`src/rtl/alu_pkg.sv`:
```
// Shared ALU definitions: opcode constants and the sharing controller's state encoding.
package alu_pkg;

    localparam logic [2:0] ALU_AND = 3'b000;
    localparam logic [2:0] ALU_OR  = 3'b001;
    localparam logic [2:0] ALU_XOR = 3'b010;
    localparam logic [2:0] ALU_NOR = 3'b011;
    localparam logic [2:0] ALU_ADD = 3'b100;
    localparam logic [2:0] ALU_SUB = 3'b101;
    localparam logic [2:0] ALU_SLT = 3'b110;
    localparam logic [2:0] ALU_SLL = 3'b111;

    typedef enum logic [1:0] {
        ST_IDLE = 2'd0,
        ST_EXEC = 2'd1,
        ST_RESP = 2'd2
    } state_t;

endpackage

```
`src/rtl/alu_share_ctrl_if.sv`:
```
// Requester-side bundle of the ALU sharing controller: two request ports, two response ports, shared result.
interface alu_share_ctrl_if #(parameter int SIZE = 32);

    logic            req0_valid;
    logic            req0_ready;
    logic [2:0]      req0_op;
    logic [SIZE-1:0] req0_a;
    logic [SIZE-1:0] req0_b;
    logic            req1_valid;
    logic            req1_ready;
    logic [2:0]      req1_op;
    logic [SIZE-1:0] req1_a;
    logic [SIZE-1:0] req1_b;
    logic            rsp0_valid;
    logic            rsp0_ready;
    logic            rsp1_valid;
    logic            rsp1_ready;
    logic [SIZE-1:0] rsp_f;
    logic            rsp_c;
    logic            rsp_zero;

    modport master (
        output req0_valid, req0_op, req0_a, req0_b,
        output req1_valid, req1_op, req1_a, req1_b,
        output rsp0_ready, rsp1_ready,
        input  req0_ready, req1_ready,
        input  rsp0_valid, rsp1_valid, rsp_f, rsp_c, rsp_zero
    );

    modport slave (
        input  req0_valid, req0_op, req0_a, req0_b,
        input  req1_valid, req1_op, req1_a, req1_b,
        input  rsp0_ready, rsp1_ready,
        output req0_ready, req1_ready,
        output rsp0_valid, rsp1_valid, rsp_f, rsp_c, rsp_zero
    );

endinterface

```
`src/rtl/alu_share_ctrl_arb2.sv`:
```
// Two-way round-robin grant, purely combinational; prio names the port that wins a tie.
module alu_rr_arb2 (
    input  logic [1:0] req,
    input  logic       prio,
    input  logic       en,
    output logic [1:0] gnt
);

    always_comb begin
        gnt = 2'b00;
        if (en) begin
            case (req)
                2'b01:   gnt = 2'b01;
                2'b10:   gnt = 2'b10;
                2'b11:   gnt = prio ? 2'b10 : 2'b01;
                default: gnt = 2'b00;
            endcase
        end
    end

endmodule

```
`src/rtl/alu_share_ctrl.sv`:
```
// Shares one combinational ALU between two requesters; one op in flight, response 2 cycles after grant,
// held (frozen) until the owner takes it; requests see ready low while an op is in flight.
module alu_share_ctrl
    import alu_pkg::*;
#(
    parameter int SIZE = 32
) (
    input  logic            clk,
    input  logic            rst,
    alu_share_ctrl_if.slave bus,
    output logic [2:0]      alu_op,
    output logic [SIZE-1:0] alu_a,
    output logic [SIZE-1:0] alu_b,
    input  logic [SIZE-1:0] alu_f,
    input  logic            alu_c,
    input  logic            alu_zero
);

    state_t          state;
    state_t          state_nxt;
    logic            prio;
    logic            owner;
    logic [2:0]      op_q;
    logic [SIZE-1:0] a_q;
    logic [SIZE-1:0] b_q;
    logic [SIZE-1:0] f_q;
    logic            c_q;
    logic            z_q;
    logic [1:0]      rsp_vld_q;
    logic [1:0]      gnt;
    logic            arb_en;
    logic            accept;
    logic            rsp_done;

    // Ready is masked during reset so nothing is accepted in the reset cycle.
    assign arb_en = (state == ST_IDLE) && !rst;

    alu_rr_arb2 u_arb (
        .req  ({bus.req1_valid, bus.req0_valid}),
        .prio (prio),
        .en   (arb_en),
        .gnt  (gnt)
    );

    assign bus.req0_ready = gnt[0];
    assign bus.req1_ready = gnt[1];
    assign accept         = |gnt;
    assign rsp_done       = owner ? bus.rsp1_ready : bus.rsp0_ready;

    always_comb begin
        state_nxt = state;
        case (state)
            ST_IDLE: if (accept) state_nxt = ST_EXEC;
            ST_EXEC: state_nxt = ST_RESP;
            ST_RESP: if (rsp_done) state_nxt = ST_IDLE;
            default: state_nxt = ST_IDLE;
        endcase
    end

    always_ff @(posedge clk) begin
        if (rst) begin
            state     <= ST_IDLE;
            prio      <= 1'b0;
            owner     <= 1'b0;
            op_q      <= ALU_AND;
            a_q       <= '0;
            b_q       <= '0;
            f_q       <= '0;
            c_q       <= 1'b0;
            z_q       <= 1'b0;
            rsp_vld_q <= 2'b00;
        end else begin
            state     <= state_nxt;
            // owner is already settled by the time RESP can be entered
            rsp_vld_q <= {owner, ~owner} & {2{state_nxt == ST_RESP}};
            if (accept) begin
                owner <= gnt[1];
                prio  <= gnt[0];
                op_q  <= gnt[1] ? bus.req1_op : bus.req0_op;
                a_q   <= gnt[1] ? bus.req1_a  : bus.req0_a;
                b_q   <= gnt[1] ? bus.req1_b  : bus.req0_b;
            end
            if (state == ST_EXEC) begin
                f_q <= alu_f;
                c_q <= alu_c;
                z_q <= alu_zero;
            end
        end
    end

    assign alu_op = op_q;
    assign alu_a  = a_q;
    assign alu_b  = b_q;

    assign bus.rsp0_valid = rsp_vld_q[0];
    assign bus.rsp1_valid = rsp_vld_q[1];
    assign bus.rsp_f      = f_q;
    assign bus.rsp_c      = c_q;
    assign bus.rsp_zero   = z_q;

endmodule

```
`src/flat_wrapper.sv`:
```
// flat-port wrapper written by rule: the top's interface ports become plain ports
module alu_share_ctrl_flat import alu_pkg::*;
#(
    parameter int SIZE = 32
)
  (clk, rst, alu_op, alu_a, alu_b, alu_f, alu_c, alu_zero, bus_req0_valid, bus_req0_op, bus_req0_a, bus_req0_b, bus_req1_valid, bus_req1_op, bus_req1_a, bus_req1_b, bus_rsp0_ready, bus_rsp1_ready, bus_req0_ready, bus_req1_ready, bus_rsp0_valid, bus_rsp1_valid, bus_rsp_f, bus_rsp_c, bus_rsp_zero);
  alu_share_ctrl_if #(.SIZE(SIZE)) bus_i ();
  input  logic clk;
  input  logic rst;
  output logic [2:0] alu_op;
  output logic [SIZE-1:0] alu_a;
  output logic [SIZE-1:0] alu_b;
  input  logic [SIZE-1:0] alu_f;
  input  logic alu_c;
  input  logic alu_zero;
  input wire logic [$bits(bus_i.req0_valid)-1:0] bus_req0_valid;
  input wire logic [$bits(bus_i.req0_op)-1:0] bus_req0_op;
  input wire logic [$bits(bus_i.req0_a)-1:0] bus_req0_a;
  input wire logic [$bits(bus_i.req0_b)-1:0] bus_req0_b;
  input wire logic [$bits(bus_i.req1_valid)-1:0] bus_req1_valid;
  input wire logic [$bits(bus_i.req1_op)-1:0] bus_req1_op;
  input wire logic [$bits(bus_i.req1_a)-1:0] bus_req1_a;
  input wire logic [$bits(bus_i.req1_b)-1:0] bus_req1_b;
  input wire logic [$bits(bus_i.rsp0_ready)-1:0] bus_rsp0_ready;
  input wire logic [$bits(bus_i.rsp1_ready)-1:0] bus_rsp1_ready;
  output wire logic [$bits(bus_i.req0_ready)-1:0] bus_req0_ready;
  output wire logic [$bits(bus_i.req1_ready)-1:0] bus_req1_ready;
  output wire logic [$bits(bus_i.rsp0_valid)-1:0] bus_rsp0_valid;
  output wire logic [$bits(bus_i.rsp1_valid)-1:0] bus_rsp1_valid;
  output wire logic [$bits(bus_i.rsp_f)-1:0] bus_rsp_f;
  output wire logic [$bits(bus_i.rsp_c)-1:0] bus_rsp_c;
  output wire logic [$bits(bus_i.rsp_zero)-1:0] bus_rsp_zero;
  assign bus_i.req0_valid = bus_req0_valid;
  assign bus_i.req0_op = bus_req0_op;
  assign bus_i.req0_a = bus_req0_a;
  assign bus_i.req0_b = bus_req0_b;
  assign bus_i.req1_valid = bus_req1_valid;
  assign bus_i.req1_op = bus_req1_op;
  assign bus_i.req1_a = bus_req1_a;
  assign bus_i.req1_b = bus_req1_b;
  assign bus_i.rsp0_ready = bus_rsp0_ready;
  assign bus_i.rsp1_ready = bus_rsp1_ready;
  assign bus_req0_ready = bus_i.req0_ready;
  assign bus_req1_ready = bus_i.req1_ready;
  assign bus_rsp0_valid = bus_i.rsp0_valid;
  assign bus_rsp1_valid = bus_i.rsp1_valid;
  assign bus_rsp_f = bus_i.rsp_f;
  assign bus_rsp_c = bus_i.rsp_c;
  assign bus_rsp_zero = bus_i.rsp_zero;
  alu_share_ctrl #(.SIZE(SIZE)) u_core (.clk(clk), .rst(rst), .bus(bus_i), .alu_op(alu_op), .alu_a(alu_a), .alu_b(alu_b), .alu_f(alu_f), .alu_c(alu_c), .alu_zero(alu_zero));
endmodule
```
`config.mk`:
```
export PLATFORM = asap7
export DESIGN_NAME = alu_share_ctrl_flat
export DESIGN_NICKNAME = d
export VERILOG_FILES = /design/src/rtl/alu_pkg.sv /design/src/rtl/alu_share_ctrl_if.sv /design/src/rtl/alu_share_ctrl_arb2.sv /design/src/rtl/alu_share_ctrl.sv /design/src/flat_wrapper.sv
export SDC_FILE = /design/constraint.sdc
export NUM_CORES = 1
export LEC_CHECK = 0
export BUFFER_PORTS_ARGS = -buffer_cell BUFx2_ASAP7_75t_R
export CAP_MARGIN = 40
export CORE_ASPECT_RATIO = 0.6
export CORE_MARGIN = 1
export CORE_UTILIZATION = 25
export CORNER = TC
export DETAILED_ROUTE_END_ITERATION = 12
export HOLD_SLACK_MARGIN = 8.0
export SLEW_MARGIN = 20
export SYNTH_ARGS = -nofsm -noshare
export SYNTH_HDL_FRONTEND = slang
export SYNTH_SLANG_ARGS = --single-unit
```
`constraint.sdc`:
```
# times in ps, capacitances in fF
create_clock -name clk -period 440 [get_ports clk]
set_input_delay 44 -clock clk [delete_from_list [all_inputs] [get_ports clk]]
set_output_delay 44 -clock clk [all_outputs]
set_load 5 [all_outputs]
```
**Word level (Yosys, flattened, before mapping)**

Index checks and enable logic that the tools add are counted.

- Eq/ne operators: 6
- Muxes and demuxes: 10
- Bitwise operators: 2
- Reductions and logical operators: 4

Operators with widths:

| operator | number |
|---|---|
| $mux 32 | 2 |
| $pmux 2 s3 | 2 |
| $eq 2x2->1 const B | 4 |
| $mux 2 | 4 |
| $eq 2x1->1 const B | 2 |
| $mux 3 | 1 |
| $and 2x2->2 | 1 |
| $logic_not 2->1 | 1 |
| $reduce_or 2->1 | 1 |
| $logic_and 1x1->1 | 1 |
| $logic_not 1->1 | 1 |
| $mux 1 | 1 |
| $not 1->1 | 1 |

- Flip-flop bits (word level): 107
- Input port bits: 174
- Output and inout bits: 105
- Logic and storage cells: 32

**Depth between registers and ports, before layout**

Gate-level depths: netlist of run 1.

- Word-level depth: 8
- Depth in mapped cells: 7
- Gate-level depth less buffers: 5

**Hierarchy**

From an unflattened synthesis of run 1, not the netlist that was laid out.

- Cells, all modules: 624
- Area total of the unflattened synthesis: 78.032 sq um

Modules (own cells, without submodules):

| module | times used | cells an instance | area each (sq um) | sequential area each (sq um) |
|---|---|---|---|---|
| alu_share_ctrl | 1 | 620 | 77.682 | 31.201 |
| alu_rr_arb2 | 1 | 4 | 0.350 | 0.000 |

**Worst setup path after synthesis of run 1**

Ideal clock, no wire load.

- Path kind: register to register
- Start: register u_core.prio
- End: register u_core.b_q[22], in the netlist u_core.alu_b[22]
- Setup time: 20.1 ps
- Arrival time: 238.3 ps
- Data required time: 419.9 ps
- Slack: 181.6 ps
- Stages on the path, launching flop included: 8
- Buffers on the path: 2
- Clock period less this slack: 258.4 ps
- Cells stage by stage: DFFHQNx1 > AND2x2 > OR4x2 > INVx3 > BUFx6f > BUFx12f > AO21x1 > OA211x2

- Word-level cells in the longest chain between the ends: 4
- Elaborated cells between the ends (all ways): 5
- Classes of those cells: mux: 4; reduce/logical: 1

Ends and longest elaborated chain:

| element | line | source |
|---|---|---|
| start, declared | alu_share_ctrl.sv:21 | `logic prio;` |
| start signal, assigned | alu_share_ctrl.sv:78 | `prio <= gnt[0];` |
| $mux 2 (*) | alu_share_ctrl_arb2.sv:15 | `2'b11: gnt = prio ? 2'b10 : 2'b01;` |
| $pmux 2 s3 (*) | alu_share_ctrl_arb2.sv:12 | `case (req)` |
| $mux 2 (*) | alu_share_ctrl_arb2.sv:11 | `if (en) begin` |
| named net bus_req1_ready | flat_wrapper.sv:27 | `output wire logic [$bits(bus_i.req1_ready)-1:0] bus_req1_ready;` |
| $mux 32 / $reduce_or 2->1 (equally long branches) | alu_share_ctrl.sv:81, alu_share_ctrl.sv:47 |  |
| end signal, assigned | alu_share_ctrl.sv:81 | `b_q <= gnt[1] ? bus.req1_b : bus.req0_b;` |
| end, declared | alu_share_ctrl.sv:25 | `logic [SIZE-1:0] b_q;` |

Mark *: on every way through the listed nets, which the timed path passes. The rest lies on a longest branch.
A chain may end at the register's enable or synchronous reset.

**Worst setup path after layout of run 1**

- Start: register u_core.prio
- End: output port bus_req1_ready

- Word-level cells in the longest chain between the ends: 3

Ends and longest elaborated chain:

| element | line |
|---|---|
| $mux 2 | alu_share_ctrl_arb2.sv:15 |
| $pmux 2 s3 | alu_share_ctrl_arb2.sv:12 |
| $mux 2 | alu_share_ctrl_arb2.sv:11 |
| end, declared | flat_wrapper.sv:27 |

No other way between the ends.

==> results_dict.tcl, run 1 <==
set metrics [dict create \
    status "finished, final reports clean" \
    tritoncts "built" \
    postCtsSetupBuffers 0 \
    ioPinCount 279 \
    first_iter_violations 178 \
    layout_common_cells "BUFx2 (278), INVx1 (107), DFFHQNx1 (107)" \
    firstDrtPassIters 4 \
    path_class "flip-flop to primary output" \
    pwr-share-clk 0.240 \
    ir_drop_mv 2.00 \
    fin_crit_sh 0.758 \
    hold_path_end "u_core.bus.rsp_zero" \
    grt_pass1_vias 5846 \
    avgSynthCellArea_sq_um 0.119 \
    worstReg2RegEnd "u_core.alu_a[10]" \
    hpwlAfterDp_mm 1.52 \
    crit_buf_inv 2 \
    syn_area_sq_um 74.3 \
    clock_sinks 107 \
    min-delay-start "alu_zero" \
    syn_nets 796 \
    tightest_slew_ps 172 \
    rsz0062_at_grt "false" \
    fmax_mhz 3000 \
    syn_to_final_growth_pct 30.6 \
    gr-total-overflow 0 \
    hold_viol 0 \
    gp_congestion 0.561 \
    die_area_sq_um 372 \
    yosys_warnings 1 \
    rrSetupSlack_ps 119 \
    synthCells 622 \
    path_clk_slew_ps 21 \
    cpLargestDelayFamily "buffers and inverters" \
    ys_types 18 \
    post-route-util 0.330 \
    ys_seq_elements 107 \
    cp.required_ps 396 \
    ant_nets 0 \
    sw_frac_of_total 0.322 \
    wl_per_cell_um 2.17 \
    clockBufferDepth 2 \
    combPwrFrac 0.323 \
    wl_m2_um 901 \
    num-nets-final 1044 \
    cp_num_cells 4 \
    report.final.slew_viol_count 0 \
    wl_m3_um 756 \
    seqCellArea_sq_um 31.2 \
    slew_headroom 0.462 \
    grt_pass1_wl_mm 3.12 \
    setup_tns_ps 0 \
    crit_slowest_cell "DFFHQNx1" \
    final_cell_area_sq_um 97.0 \
    cts.hold.buffers_added 0 \
    power_density_nw_per_um2 8160 \
    worst_r2r_path_depth 5 \
    p_switching_mw 0.255 \
    fin_crit_ps 334 \
    power.share.sequential 0.437 \
    arrival_ps 290 \
    htreeDepth 3 \
    mostFrequentLayoutCell "BUFx2" \
    multiInputGateArea_sq_um 34.1 \
    cap_violations 0 \
    path_cells "AND2x2 > OR4x2 > INVx3 > BUFx2" \
    cts_made_buffers 9 \
    drive_gt1_frac 0.550 \
    insertion_delay_ps 58 \
    drc 0 \
    design.core.area_sq_um 294 \
    wl_m4_um 306 \
    cp_max_fo 31 \
    setup_viol 0 \
    fin_worst_skew_ps 3.58 \
    power_mw 0.791 \
    num_rows 49 \
    drt-total-wl_mm 2.12 \
    p_leak_nw 85.7 \
    place_area_sq_um 94.1 \
    dieWidth_um 24.3 \
    grt_usage 0.0677 \
    grt_max_degree 77 \
    cpPeakStageDelay_ps 60 \
    fill_cells 1398 \
    crit_path_end_kind "primary output" \
    hold-path-cell-count 2 \
    cts_root_buffer "BUFx8" \
    p_int_mw 0.537 \
    start_util 0.253 \
    crit_path_start_kind "flip-flop" \
    routed_via_density 6.53 \
    hp-class "primary input to flip-flop" \
    antennaDiodeCount 0 \
    r2r-start "u_core.state[0]" \
    num_vias 6353 \
    numPortBuffers 278 \
    die_h_um 15.4 \
    ctsResizeCount 0 \
    synth_seq_area_share 0.420 \
]
cell usage after synthesis:
| cell | n | area [sq um] |
|---|---|---|
| INVx1 | 108 | 4.72 |
| DFFHQNx1 | 107 | 31.2 |
| AO21x1 | 103 | 9.01 |
| OA211x2 | 102 | 11.9 |
| AND2x2 | 70 | 6.12 |
| NAND2x1 | 69 | 6.04 |
| BUFx2 | 45 | 3.28 |
| AND3x1 | 3 | 0.262 |
| BUFx4f | 2 | 0.233 |
| BUFx6f | 2 | 0.292 |
| NOR2x1 | 2 | 0.175 |
| OAI21x1 | 2 | 0.233 |
| OR2x2 | 2 | 0.175 |
| BUFx12f | 1 | 0.262 |
| BUFx3 | 1 | 0.0875 |
| INVx3 | 1 | 0.0729 |
| OR3x1 | 1 | 0.0875 |
| OR4x2 | 1 | 0.117 |
worst reg2reg max path: cells and delay by family (launching register included):
kind	cells	stage delay [ps]
AO/OA/AOI/OAI	2	122
buffers and inverters	1	54
flip-flops	1	62
AND/OR/NAND/NOR	2	77
worst max path at each step:
stage | from | to | slack, ps
finish | u_core.prio | bus_req1_ready | 106
floorplan | u_core.prio | u_core.alu_b[22] | 182
global route | u_core.prio | bus_req1_ready | 94
CTS | u_core.prio | bus_req1_ready | 55
global placement | bus_req0_valid | bus_req1_ready | 126
detailed placement | bus_req0_valid | bus_req1_ready | 122
power groups by stage:
stage	logic, mW	clock network [mW]	registers (mW)
2_1_floorplan	0.188	0	0.356
3_3_place_gp	0.254	0	0.357
3_5_place_dp	0.254	0	0.357
4_1_cts	0.255	0.195	0.346
5_1_grt	0.268	0.203	0.347
6_report	0.256	0.190	0.346
area by class of cell:
class                   instances  share of cell area
multi-input cells             355               0.352
clock inverters                 5             0.00451
clock buffers                  11              0.0186
inverters                     109              0.0496
well taps                      98              0.0295
repair buffers                288               0.225
flip-flops and latches        107               0.322
sequential cells by signal, summed over array words and instances (netlist names):
name,flops
u_core.bus.rsp_c,1
u_core.state,2
u_core.alu_b,32
u_core.prio,1
u_core.rsp_vld_q,2
u_core.bus.rsp_f,32
u_core.alu_a,32
u_core.alu_op,3
u_core.owner,1
u_core.bus.rsp_zero,1
metrics by stage:
step	instances	hold WS, ps	setup slack [ps]
2_1_floorplan	622	57.3	182
4_1_cts	971	12.0	54.8
6_report	973	15.7	106
3_5_place_dp	955	66.8	122
5_1_grt	973	9.86	93.9
3_3_place_gp	955	66.7	126
kinds of logic after synthesis:
group           after synthesis  synth area share
compound gates              207             0.285
buf+inv                     160             0.121
flops                       107             0.420
simple gates                148             0.175
metal layers:
metal  vias up  track usage  part of all wire
M1        2520            -                 -
M2        3167        0.163              0.43
M3         499       0.0989              0.36
M4         165       0.0480              0.14
M5           2       0.0283             0.072
M6           0            0                 0
M7           -            0                 0
Note: power is estimated with default switching activity, not from simulation.
==> inputs of run 2 (changes only) <==
==> constraint.sdc (replaced) <==
# times in ps, capacitances in fF
create_clock -name clk -period 283 [get_ports clk]
set_input_delay 28.3 -clock clk [delete_from_list [all_inputs] [get_ports clk]]
set_output_delay 28.3 -clock clk [all_outputs]
set_load 5 [all_outputs]
==> results_dict.tcl, run 2 (synthesis gave the netlist of run 1 again) <==
set metrics [dict create \
    routed_via_density 6.43 \
    drc 0 \
    rsz0062_at_grt "true" \
    grt_pass1_vias 6264 \
    layoutNonFillerInstCount 1028 \
    report.final.slew_viol_count 0 \
    cp_max_fo 7 \
    grt_max_degree 65 \
    clock_sinks 107 \
    grt_usage 0.0712 \
    gr-total-overflow 0 \
    wl_m2_um 924 \
    cts_root_buffer "BUFx8" \
    path_clk_slew_ps 20 \
    multiInputGateArea_sq_um 34.1 \
    drive_gt1_frac 0.577 \
    seqCellArea_sq_um 31.2 \
    cp.required_ps 255 \
    fin_crit_sh 0.974 \
    firstDrtPassIters 4 \
    first_iter_violations 183 \
    cts_made_buffers 9 \
    num_rows 49 \
    path_class "flip-flop to primary output" \
    die_h_um 15.4 \
    cap_violations 0 \
    tritoncts "built" \
    power_density_nw_per_um2 13000 \
    fin_worst_skew_ps 3.71 \
    tightest_slew_ps 103 \
    hold_viol 0 \
    clockBufferDepth 2 \
    die_area_sq_um 372 \
    p_switching_mw 0.402 \
    grt_pass1_wl_mm 3.25 \
    ioPinCount 279 \
    mostFrequentLayoutCell "BUFx2" \
    status "finished, final reports clean" \
    sw_frac_of_total 0.302 \
    wl_m3_um 830 \
    hp-class "primary input to flip-flop" \
    numPlacedInstances 965 \
    crit_path_end_kind "primary output" \
    fmax_mhz 3630 \
    setup_tns_ps 0 \
    ir_drop_mv 3.52 \
    ant_nets 0 \
    p_leak_nw 93.5 \
    num_vias 6615 \
    wl_m4_um 299 \
    crit_path_start_kind "flip-flop" \
    wl_per_cell_um 2.14 \
    fin_crit_ps 276 \
    hpwlAfterDp_mm 1.61 \
    design.core.area_sq_um 294 \
    combPwrFrac 0.313 \
    layout_common_cells "BUFx2 (313), INVx1 (107), DFFHQNx1 (107)" \
    dieWidth_um 24.3 \
    insertion_delay_ps 58 \
    gp_congestion 0.560 \
    power.share.sequential 0.404 \
    power_mw 1.33 \
    start_util 0.253 \
    fill_cells 1430 \
    arrival_ps 247 \
    drt-total-wl_mm 2.20 \
    setup_viol 0 \
    antennaDiodeCount 0 \
    syn_to_final_growth_pct 38.0 \
    pwr-share-clk 0.283 \
    htreeDepth 3 \
    num-nets-final 1099 \
    p_int_mw 0.928 \
    slew_headroom 0.678 \
    numPortBuffers 278 \
]
[run 2: area by class of cell]
type	instances	area share
multi-input combinational	355	0.333
inverter	109	0.0469
sequential	107	0.304
clock inverter	2	0.00199
timing repair buffer	343	0.258
tap	98	0.0279
clock buffer	14	0.0282
[run 2: critical path, cell delays in order, from the launching register on]
cell and delay (ps):
DFFHQNx1 66, NAND2x1 16, OR4x2 51, INVx3 14, BUFx12f 19, BUFx12f 18
[run 2: metrics by stage]
| step | setup slack [ps] | area (sq um) | hold slack (ps) | utilization |
|---|---|---|---|---|
| floorplan | 24.6 | 74.3 | 41.6 | - |
| global placement | 20.8 | 95.4 | 62.7 | 0.325 |
| CTS | -0.924 | 102 | 12.4 | 0.347 |
| finish | 7.42 | 102 | 15.0 | 0.349 |
| global route | -2.94 | 102 | 12.0 | 0.349 |
| detailed placement | 20.6 | 95.4 | 62.8 | 0.325 |
[run 2: path summary, 6_finish.rpt]
| path | startpoint | to | slack, ps | cells after the start |
|---|---|---|---|---|
| hold reg to reg | u_core.owner | u_core.rsp_vld_q[0] | 63 | 1 |
| setup / recovery | u_core.state[1] | bus_req1_ready | 7 | 5 |
| setup reg to reg | u_core.state[1] | u_core.alu_b[10] | 13 | 8 |
| hold / removal | bus_rsp1_ready | u_core.rsp_vld_q[1] | 15 | 4 |
[run 2: repair_timing]
item / in CTS / in global routing
hold endpoints to repair: 36 / 0
pin swaps: 1 / 2
cloned: 2 / 0
setup buffers: 5 / 4
resized for setup: 9 / 2
hold buffers: 36 / 0
setup endpoints to repair: 2 / 13
[run 2: metal layers]
| metal | vias up | GRT usage | share of wire |
|---|---|---|---|
| M2 | 3338 | 0.166 | 0.42 |
| M1 | 2630 | - | - |
| M7 | - | 0 | 0 |
| M3 | 481 | 0.113 | 0.38 |
| M4 | 166 | 0.0479 | 0.14 |
| M6 | 0 | 0 | 0 |
| M5 | 0 | 0.0270 | 0.066 |
[run 2: power groups by stage]
stage,clock [mW],sequential (mW),combinational (mW)
floorplan,0,0.553,0.292
global placement,0,0.555,0.401
detailed placement,0,0.555,0.400
CTS,0.384,0.538,0.416
global route,0.398,0.540,0.436
finish,0.377,0.538,0.416
==> inputs of run 3 (changes only) <==
--- a/config.mk
+++ b/config.mk
@@ -5,13 +5,14 @@
 export SDC_FILE = /design/constraint.sdc
 export NUM_CORES = 1
 export LEC_CHECK = 0
-export BUFFER_PORTS_ARGS = -buffer_cell BUFx2_ASAP7_75t_R
+export ABC_AREA = 1
 export CAP_MARGIN = 40
 export CORE_ASPECT_RATIO = 0.6
 export CORE_MARGIN = 1
 export CORE_UTILIZATION = 25
 export CORNER = TC
 export DETAILED_ROUTE_END_ITERATION = 12
+export DONT_BUFFER_PORTS = 1
 export HOLD_SLACK_MARGIN = 8.0
 export SLEW_MARGIN = 20
 export SYNTH_ARGS = -nofsm -noshare
==> results_dict.tcl, run 3 <==
set metrics [dict create \
    crit_slowest_cell "DFFHQNx1" \
    grt_max_degree 88 \
    synth_top_area_share 0.398 \
    num_vias 6758 \
    gp_congestion 0.562 \
    p_leak_nw 102 \
    slew_headroom 0.443 \
    gr-total-overflow 0 \
    clockBufferDepth 2 \
    power_density_nw_per_um2 12700 \
    num_rows 50 \
    synthCells 619 \
    die_h_um 15.7 \
    hp-class "primary input to flip-flop" \
    grt_pass1_vias 5528 \
    tritoncts "built" \
    syn_to_final_growth_pct 38.6 \
    cap_violations 0 \
    cp_max_fo 69 \
    wl_m4_um 357 \
    cts_made_buffers 9 \
    post-route-util 0.353 \
    fin_worst_skew_ps 4.93 \
    grt_pass1_wl_mm 3.11 \
    ys_types 18 \
    synth_common_cells "OAI21x1 (136), INVx1 (110), DFFHQNx1 (107), AOI21x1 (69), NAND2x1 (69)" \
    synth_most_common_cell "OAI21x1" \
    tightest_slew_ps 178 \
    clock_sinks 107 \
    fin_crit_ps 296 \
    p_switching_mw 0.477 \
    fin_crit_sh 1.04 \
    antennaDiodeCount 0 \
    combPwrFrac 0.332 \
    numPlacedInstances 690 \
    crit_path_start_kind "flip-flop" \
    avgSynthCellArea_sq_um 0.127 \
    ir_drop_mv 4.62 \
    drc 0 \
    cts_root_buffer "BUFx8" \
    routed_via_density 6.54 \
    ioPinCount 279 \
    wl_per_cell_um 2.26 \
    synth_seq_area_share 0.398 \
    rsz0062_at_grt "true" \
    synth-main-ff-cell "DFFHQNx1" \
    async_flop_share 0 \
    ys_seq_elements 107 \
    syn_nets 793 \
    cpPeakStageDelay_ps 62 \
    cpLargestDelayFamily "flip-flops" \
    crit_path_end_kind "primary output" \
    mostFrequentLayoutCell "BUFx2" \
    crit_buf_inv 2 \
    dp_slack_ps 36.7 \
    dieWidth_um 24.9 \
    layoutNonFillerInstCount 1034 \
    arrival_ps 267 \
    hpwlAfterDp_mm 1.51 \
    yosys_warnings 1 \
    fmax_mhz 3380 \
    drive_gt1_frac 0.467 \
    sw_frac_of_total 0.345 \
    htreeDepth 3 \
    pwr-share-clk 0.280 \
    setup_viol 18 \
    syn_area_sq_um 78.4 \
    die_area_sq_um 391 \
    path_class "flip-flop to primary output" \
    num-nets-final 1103 \
    report.final.slew_viol_count 0 \
    wl_m2_um 789 \
    violations "negative hold slack, negative setup slack" \
    first_iter_violations 90 \
    timing.final.ws_setup_ps -12.5 \
    power_mw 1.38 \
    power.share.sequential 0.389 \
    p_int_mw 0.906 \
    synth_area_leaders "DFFHQNx1 (40%), OAI21x1 (20%), AOI21x1 (10%)" \
    status "finished, violations left" \
    grt_usage 0.0656 \
    numPortBuffers 0 \
    path_clk_slew_ps 21 \
    layout_common_cells "BUFx2 (315), OAI21x1 (136), INVx1 (109)" \
    hold_viol 29 \
    synth_top_area_cell "DFFHQNx1" \
    path_cells "INVx1 > OAI21x1 > NOR2x2 > BUFx24" \
    cp.required_ps 255 \
    design.core.area_sq_um 308 \
    wl_m3_um 974 \
    insertion_delay_ps 59 \
    firstDrtPassIters 3 \
    hold_ws_ps -25.9 \
    ant_nets 0 \
    drt-total-wl_mm 2.33 \
    start_util 0.255 \
]
run 3: metal layers:
layer | global-route usage | part of all wire | up-vias
M7 | 0 | 0 | -
M6 | 0 | 0 | 0
M5 | 0.0372 | 0.091 | 0
M4 | 0.0513 | 0.15 | 171
M3 | 0.105 | 0.42 | 547
M2 | 0.136 | 0.34 | 3440
M1 | - | - | 2600
run 3: worst paths after layout:
path / from / end / slack, ps / depth (start not counted)
setup / recovery: u_core.prio / bus_req1_ready / -13 / 4
hold reg to reg: u_core.prio / u_core.prio / 81 / 2
setup reg to reg: u_core.prio / u_core.alu_b[14] / -12 / 7
hold / removal: bus_req0_b[27] / u_core.alu_b[27] / -26 / 2
run 3: kinds of logic after synthesis:
group,count (synthesis),share of synthesized area
buffers and inverters,159,0.113
AOI/OAI and AO/OA,276,0.398
and+or+nand+nor,77,0.0911
DFF,107,0.398
run 3: area by class of cell:
cell class / count / area [sq um]
clock buffers: 12 / 2.65
clock inverters: 4 / 0.700
fillers: 1356 / 199
inverters: 112 / 5.03
multi-input cells: 353 / 38.4
flip-flops and latches: 107 / 31.2
well taps: 100 / 2.92
repair buffers: 346 / 27.8
run 3: power by group through the flow:
stage                     sequential (mW)  clock (mW)  combinational, mW
after floorplan                     0.555           0              0.305
after global placement              0.556           0              0.334
after detailed placement            0.556           0              0.335
after CTS                           0.537       0.396              0.394
after global routing                0.539       0.408              0.479
final                               0.537       0.387              0.459
run 3: timing repair:
action,in CTS,in global routing
setup buffers,2,7
resized for setup,5,11
gates cloned,0,3
endpoints found under the setup margin,2,40
pin swaps,2,4
endpoints found under the hold margin,106,101
hold buffers,142,173
run 3: per-stage QoR:
| step | instance area [sq um] | TNS [ps] |
|---|---|---|
| final | 109 | -99.5 |
| after global routing | 109 | -110 |
| after CTS | 94.1 | 0 |
| after detailed placement | 79.9 | 0 |
| after global placement | 79.9 | 0 |
| after floorplan | 78.4 | 0 |
run 3: worst reg2reg max path, delay by kind of cell, from the launching register on:
kind | cells | stage delay [ps]
simple gates | 2 | 117
compound gates | 2 | 42
flops | 1 | 62
buf+inv | 3 | 73
